<file path="src/rtl/audio_pkg.sv">
// Shared audio stream package: default sample/slot widths and the PCM sample
// type used by the tone/sine generators and the I2S transmitter.
package audio_pkg;

  localparam int AUDIO_SAMPLE_W = 16;
  localparam int AUDIO_SLOT_W   = 16;

  typedef logic [AUDIO_SAMPLE_W-1:0] sample_t;

endpackage

</file>
<file path="src/rtl/i2s_bclk_gen.sv">
// I2S bit-clock divider: toggles bclk every BCLK_DIV clk cycles and flags the
// cycle whose closing edge takes bclk from 1 to 0 (fall strobe), so callers
// can update lrclk/sdata on the same edge that bclk falls.
module i2s_bclk_gen #(
  parameter int BCLK_DIV = 2
) (
  input  logic clk,
  input  logic reset,
  output logic bclk_o,
  output logic fall_stb_o
);

  localparam int                DIV_W    = $clog2(BCLK_DIV);
  localparam logic [DIV_W-1:0]  DIV_LAST = DIV_W'(BCLK_DIV - 1);

  logic [DIV_W-1:0] div_q, div_d;
  logic             bclk_q, bclk_d;
  logic             tc;

  // Divider next state: wrap on terminal count and toggle bclk there.
  always_comb begin
    tc     = (div_q == DIV_LAST);
    div_d  = tc ? '0 : div_q + DIV_W'(1);
    bclk_d = tc ? ~bclk_q : bclk_q;
  end

  // Divider and bclk registers.
  always_ff @(posedge clk) begin
    if (reset) begin
      div_q  <= '0;
      bclk_q <= 1'b0;
    end else begin
      div_q  <= div_d;
      bclk_q <= bclk_d;
    end
  end

  assign bclk_o     = bclk_q;
  assign fall_stb_o = tc & bclk_q;

endmodule

</file>
<file path="src/rtl/audio_i2s_tx.sv">
// I2S transmitter: takes mono PCM samples over valid/ready into a one-entry
// holding register and sends each sample on both I2S channels, MSB first,
// with the standard one-bclk delay after each lrclk change.
// Optional feature macro I2S_TX_UNDERRUN_EN adds a saturating 16-bit
// underrun_cnt output counting frames loaded with silence.
module audio_i2s_tx
  import audio_pkg::*;
#(
  parameter int SAMPLE_W = AUDIO_SAMPLE_W,
  parameter int SLOT_W   = AUDIO_SLOT_W,
  parameter int BCLK_DIV = 2
) (
  input  logic                clk,
  input  logic                reset,
  input  logic [SAMPLE_W-1:0] in_sample,
  input  logic                in_valid,
  output logic                in_ready,
  output logic                bclk,
  output logic                lrclk,
`ifdef I2S_TX_UNDERRUN_EN
  output logic [15:0]         underrun_cnt,
`endif
  output logic                sdata
);

  localparam int               FRAME_W  = 2 * SLOT_W;
  localparam int               CNT_W    = $clog2(FRAME_W);
  localparam logic [CNT_W-1:0] CNT_LAST = CNT_W'(FRAME_W - 1);
  localparam logic [CNT_W-1:0] CNT_SLOT = CNT_W'(SLOT_W);

  // Place the sample at the top of the slot; unused low bits are zero.
  function automatic logic [SLOT_W-1:0] msb_align(input logic [SAMPLE_W-1:0] s);
    logic [SLOT_W-1:0] r;
    r = '0;
    r[SLOT_W-1 -: SAMPLE_W] = s;
    return r;
  endfunction

  logic                fall_stb;
  logic                load;
  logic                xfer;

  logic [SAMPLE_W-1:0] hold_q, hold_d;
  logic                hold_full_q, hold_full_d;
  logic                in_ready_q, in_ready_d;
  logic [CNT_W-1:0]    bit_cnt_q, bit_cnt_d;
  logic                lrclk_q, lrclk_d;
  logic [FRAME_W-1:0]  shift_q, shift_d;

  i2s_bclk_gen #(
    .BCLK_DIV (BCLK_DIV)
  ) u_bclk_gen (
    .clk        (clk),
    .reset      (reset),
    .bclk_o     (bclk),
    .fall_stb_o (fall_stb)
  );

  // The frame load sits on the fall strobe that moves bit_cnt from 0 to 1,
  // giving the one-bit delay after lrclk drops.
  assign load = fall_stb && (bit_cnt_q == '0);
  assign xfer = in_valid && in_ready_q;

  // Handshake, frame position and serialiser next state.
  always_comb begin
    hold_d      = hold_q;
    hold_full_d = hold_full_q;
    bit_cnt_d   = bit_cnt_q;
    lrclk_d     = lrclk_q;
    shift_d     = shift_q;

    // A transfer can only land while the register is empty, so an underrun
    // load and a new transfer in the same cycle leave the register full.
    if (load) hold_full_d = 1'b0;
    if (xfer) begin
      hold_d      = in_sample;
      hold_full_d = 1'b1;
    end
    in_ready_d = !hold_full_d;

    if (fall_stb) begin
      bit_cnt_d = (bit_cnt_q == CNT_LAST) ? '0 : bit_cnt_q + CNT_W'(1);
      lrclk_d   = (bit_cnt_d >= CNT_SLOT);
      if (load)
        shift_d = hold_full_q ? {msb_align(hold_q), msb_align(hold_q)} : '0;
      else
        shift_d = shift_q << 1;
    end
  end

  // Control and serialiser state; the holding data needs no reset because
  // hold_full_q gates every use of it.
  always_ff @(posedge clk) begin
    if (reset) begin
      hold_full_q <= 1'b0;
      in_ready_q  <= 1'b0;
      bit_cnt_q   <= '0;
      lrclk_q     <= 1'b0;
      shift_q     <= '0;
    end else begin
      hold_full_q <= hold_full_d;
      in_ready_q  <= in_ready_d;
      bit_cnt_q   <= bit_cnt_d;
      lrclk_q     <= lrclk_d;
      shift_q     <= shift_d;
    end
  end

  // Holding register data captured on transfer.
  always_ff @(posedge clk) begin
    hold_q <= hold_d;
  end

  assign in_ready = in_ready_q;
  assign lrclk    = lrclk_q;
  assign sdata    = shift_q[FRAME_W-1];

`ifdef I2S_TX_UNDERRUN_EN
  logic [15:0] underrun_cnt_q, underrun_cnt_d;

  // Count frames that had to be loaded with silence, sticking at all-ones.
  always_comb begin
    underrun_cnt_d = underrun_cnt_q;
    if (load && !hold_full_q && (underrun_cnt_q != 16'hFFFF))
      underrun_cnt_d = underrun_cnt_q + 16'd1;
  end

  // Underrun counter register, cleared only by reset.
  always_ff @(posedge clk) begin
    if (reset) underrun_cnt_q <= '0;
    else       underrun_cnt_q <= underrun_cnt_d;
  end

  assign underrun_cnt = underrun_cnt_q;
`endif

endmodule

</file>
<file path="config.mk">
export PLATFORM = asap7
export DESIGN_NAME = audio_i2s_tx
export DESIGN_NICKNAME = d
export VERILOG_FILES = /design/src/rtl/audio_pkg.sv /design/src/rtl/i2s_bclk_gen.sv /design/src/rtl/audio_i2s_tx.sv
export SDC_FILE = /design/constraint.sdc
export NUM_CORES = 1
export LEC_CHECK = 0
export ABC_AREA = 0
export BUFFER_PORTS_ARGS = -buffer_cell BUFx2_ASAP7_75t_R
export CAP_MARGIN = 10
export CORE_UTILIZATION = 40
export CORNER = BC
export CTS_BUF_LIST = BUFx4_ASAP7_75t_R BUFx8_ASAP7_75t_R
export DETAILED_ROUTE_END_ITERATION = 7
export GPL_ROUTABILITY_DRIVEN = 0
export MAX_ROUTING_LAYER = M5
export PLACE_DENSITY = 0.56
export SLEW_MARGIN = 20
export SYNTH_ARGS = -nofsm -noshare
export SYNTH_HDL_FRONTEND = slang
export SYNTH_HIERARCHICAL = 1
export SYNTH_MINIMUM_KEEP_SIZE = 0
export SYNTH_SLANG_ARGS = --single-unit
export TNS_END_PERCENT = 30
</file>
<file path="constraint.sdc">
# times in ps, capacitances in fF
create_clock -name clk -period 258 [get_ports clk]
set_input_delay 38.7 -clock clk [delete_from_list [all_inputs] [get_ports clk]]
set_output_delay 38.7 -clock clk [all_outputs]
set_load 0.5 [all_outputs]
</file>
==> results.tsv <==
metric	value	unit
Die Area	134	um^2
worst endpoint data arrival time	247	ps
Crit. End Element	register	
final instance area	41.3	um^2
Avg Vias per Cell	6.55	
initial core utilization	0.407	
Setup Buffers After CTS	0	
maximum fanout along the worst path	31	
Top FF cell, synth	DFFHQNx1	
fillers	487	
Core ar.	90.3	um^2
outcome	complete, no violations	
WL/cell	1.76	um
largest family of logic cells by synthesized area	compound AO/OA/AOI/OAI gates	
Hold/Removal Path Class	in -> reg	
Top-Level Pins	23	
fin util	0.458	
placed insts	337	
worst setup margin	44.9	ps
H-tree levels	3	
post-synthesis simple-gate area fraction	0.184	
CTS Buf Count	9	
IO buf count	22	
Adder-Cell Fraction of Synth Area	0	
post_cts resized	0	
Power Density	19600	nW/um^2
XOR/XNOR Fraction of Synth Area	0.0135	
Clk Latency, worst-skew pair	45	ps
dpl hpwl	398	um
TritonRoute pass-1 iters	4	
Max transition margin	0.652	
Vias	2312	
Critical Path RT	292	ps
DIE WIDTH	11.6	um
CP Launch Type	register	
clk_skew	3.03	ps
area of the multi-input gates	18.5	um^2
max incr delay on CP	47	ps
Final setup viols	0	
ant diodes	0	
worst-margin pin slew	111	ps
Final Hold Fails	0	
antenna viol nets, final	0	
top post-synthesis cells by count	DFFHQNx1 (57), OA211x2 (40), NOR2x1 (28)	
register area share after synthesis	0.452	
fin nets	297	
GRT Total Usage	0.0793	
GRT overflow	0	
drt total wl	622	um
Post-DP Area	39.6	um^2
worst setup path class	reg -> reg	
CTS Buffer Depth	2	
synth unique cells	24	
fin crit period	213	ps
RSZ-0062 raised after global routing	false	
Iteration-0 DRC Markers	81	
Synth Instances	257	
Synth Warn #	33	
synth top area cells	DFFHQNx1 (45%), OA211x2 (13%), NOR2x1 (6.7%)	
Pleak	24.7	nW
Fmax	4690	MHz
post-synthesis compound-gate area fraction	0.305	
Placement Setup Slack	49.5	ps
worst vdd ir	3.69	mV
first-pass GRT wire length	1050	um
max-cap violations	0	
synthesis-stage register bit count	57	
final hold slack	5.31	ps
setup_tns	0	ps
die height	11.6	um
CP Cell Sequence	NOR2x1 -> AND4x2 -> NAND3x1 -> BUFx3 -> OA211x2 -> AOI211x1	
Avg Synthesized Cell Area	0.143	um^2
Post-CTS Hold Buffers	0	
final worst-path cycle share	0.826	
share of the synthesized area in the top cell type	0.452	
CTS sink count	57	
CTS tree	done	
Design Power	809	uW
Slowest-stage cell, CP	DFFHQNx1	
largest area contributor in the netlist	DFFHQNx1	
FFs w/ async S/R, synth	0	
Net Count, Synth	276	
Reg clk slew, reported paths	16	ps
crit-path leading delay family	simple AND/OR/NAND/NOR gates	
fraction of layout cells with a size suffix above 1	0.371	
Pins Over Slew Limit	0	
netlist area before placement	36.8	um^2
# DRC	0	
vias in the first global route	2240	
Synth-to-Final Area Change	12.4	%
clock root buffer	BUFx4	
Reg area	16.6	um^2
CP bufs+invs	1	
Finished Layout Cells	353	
most common cell in the netlist	DFFHQNx1	
row count	35	
largest net degree at the start of global routing	39	
registers in the layout, summed over array words and instances, names as in the netlist:
| name | count |
|---|---|
| shift_q | 32 |
| hold_q | 16 |
| bit_cnt_q | 5 |
| hold_full_q | 1 |
| in_ready | 1 |
| u_bclk_gen/bclk_o | 1 |
| u_bclk_gen/div_q | 1 |
area by class of cell:
cell class | count | share of cell area
Timing Repair Buffer | 27 | 0.0508
Multi-Input combinational cell | 175 | 0.447
Sequential cell | 57 | 0.402
Clock inverter | 4 | 0.00741
Inverter | 8 | 0.00847
Clock buffer | 12 | 0.0349
Tap cell | 70 | 0.0494
cells by family (layout without fill, tap and decap cells):
logic type | after synthesis | count (layout)
XOR/XNOR | 3 | 3
AND/OR/NAND/NOR | 75 | 75
buffers and inverters | 25 | 51
flip-flops | 57 | 57
AO/OA/AOI/OAI | 97 | 97
metal layers:
layer,routed length [um],vias up,GRT usage,part of all wire
M1,-,946,-,-
M5,19,0,0.0243,0.031
M4,21,26,0.0181,0.034
M2,285,1281,0.144,0.46
M6,0,0,-,0
M3,295,59,0.113,0.47
M7,0,-,-,0
power breakdown:
part | switching [mW] | leakage [nW] | internal, mW
Clock | 0.132 | 1.35 | 0.143
Combinational | 0.0489 | 14.2 | 0.0601
Sequential | 0.0413 | 9.21 | 0.384
Total | 0.222 | 24.7 | 0.587
cell usage in the layout, fill, tap and decap left out, drive strengths merged:
master and instances:
AND2 8, AND3 3, AND4 1, AO21 22, AOI21 2, AOI211 10, BUF 39, DFFHQN 57
INV 12, NAND2 23, NAND3 1, NOR2 28, OA21 2, OA211 40, OAI21 21, OR2 9
OR3 1, OR5 1, XNOR2 1, XOR2 2
final timing paths:
kind / to / slack (ps) / from / cells after the start
max: shift_q[28] / 45 / u_bclk_gen/div_q / 6
min: hold_q[15] / 5 / in_sample[15] / 2
max reg2reg: shift_q[28] / 45 / u_bclk_gen/div_q / 6
min reg2reg: shift_q[11] / 43 / shift_q[11] / 1
(Power assumes the default switching activity.)
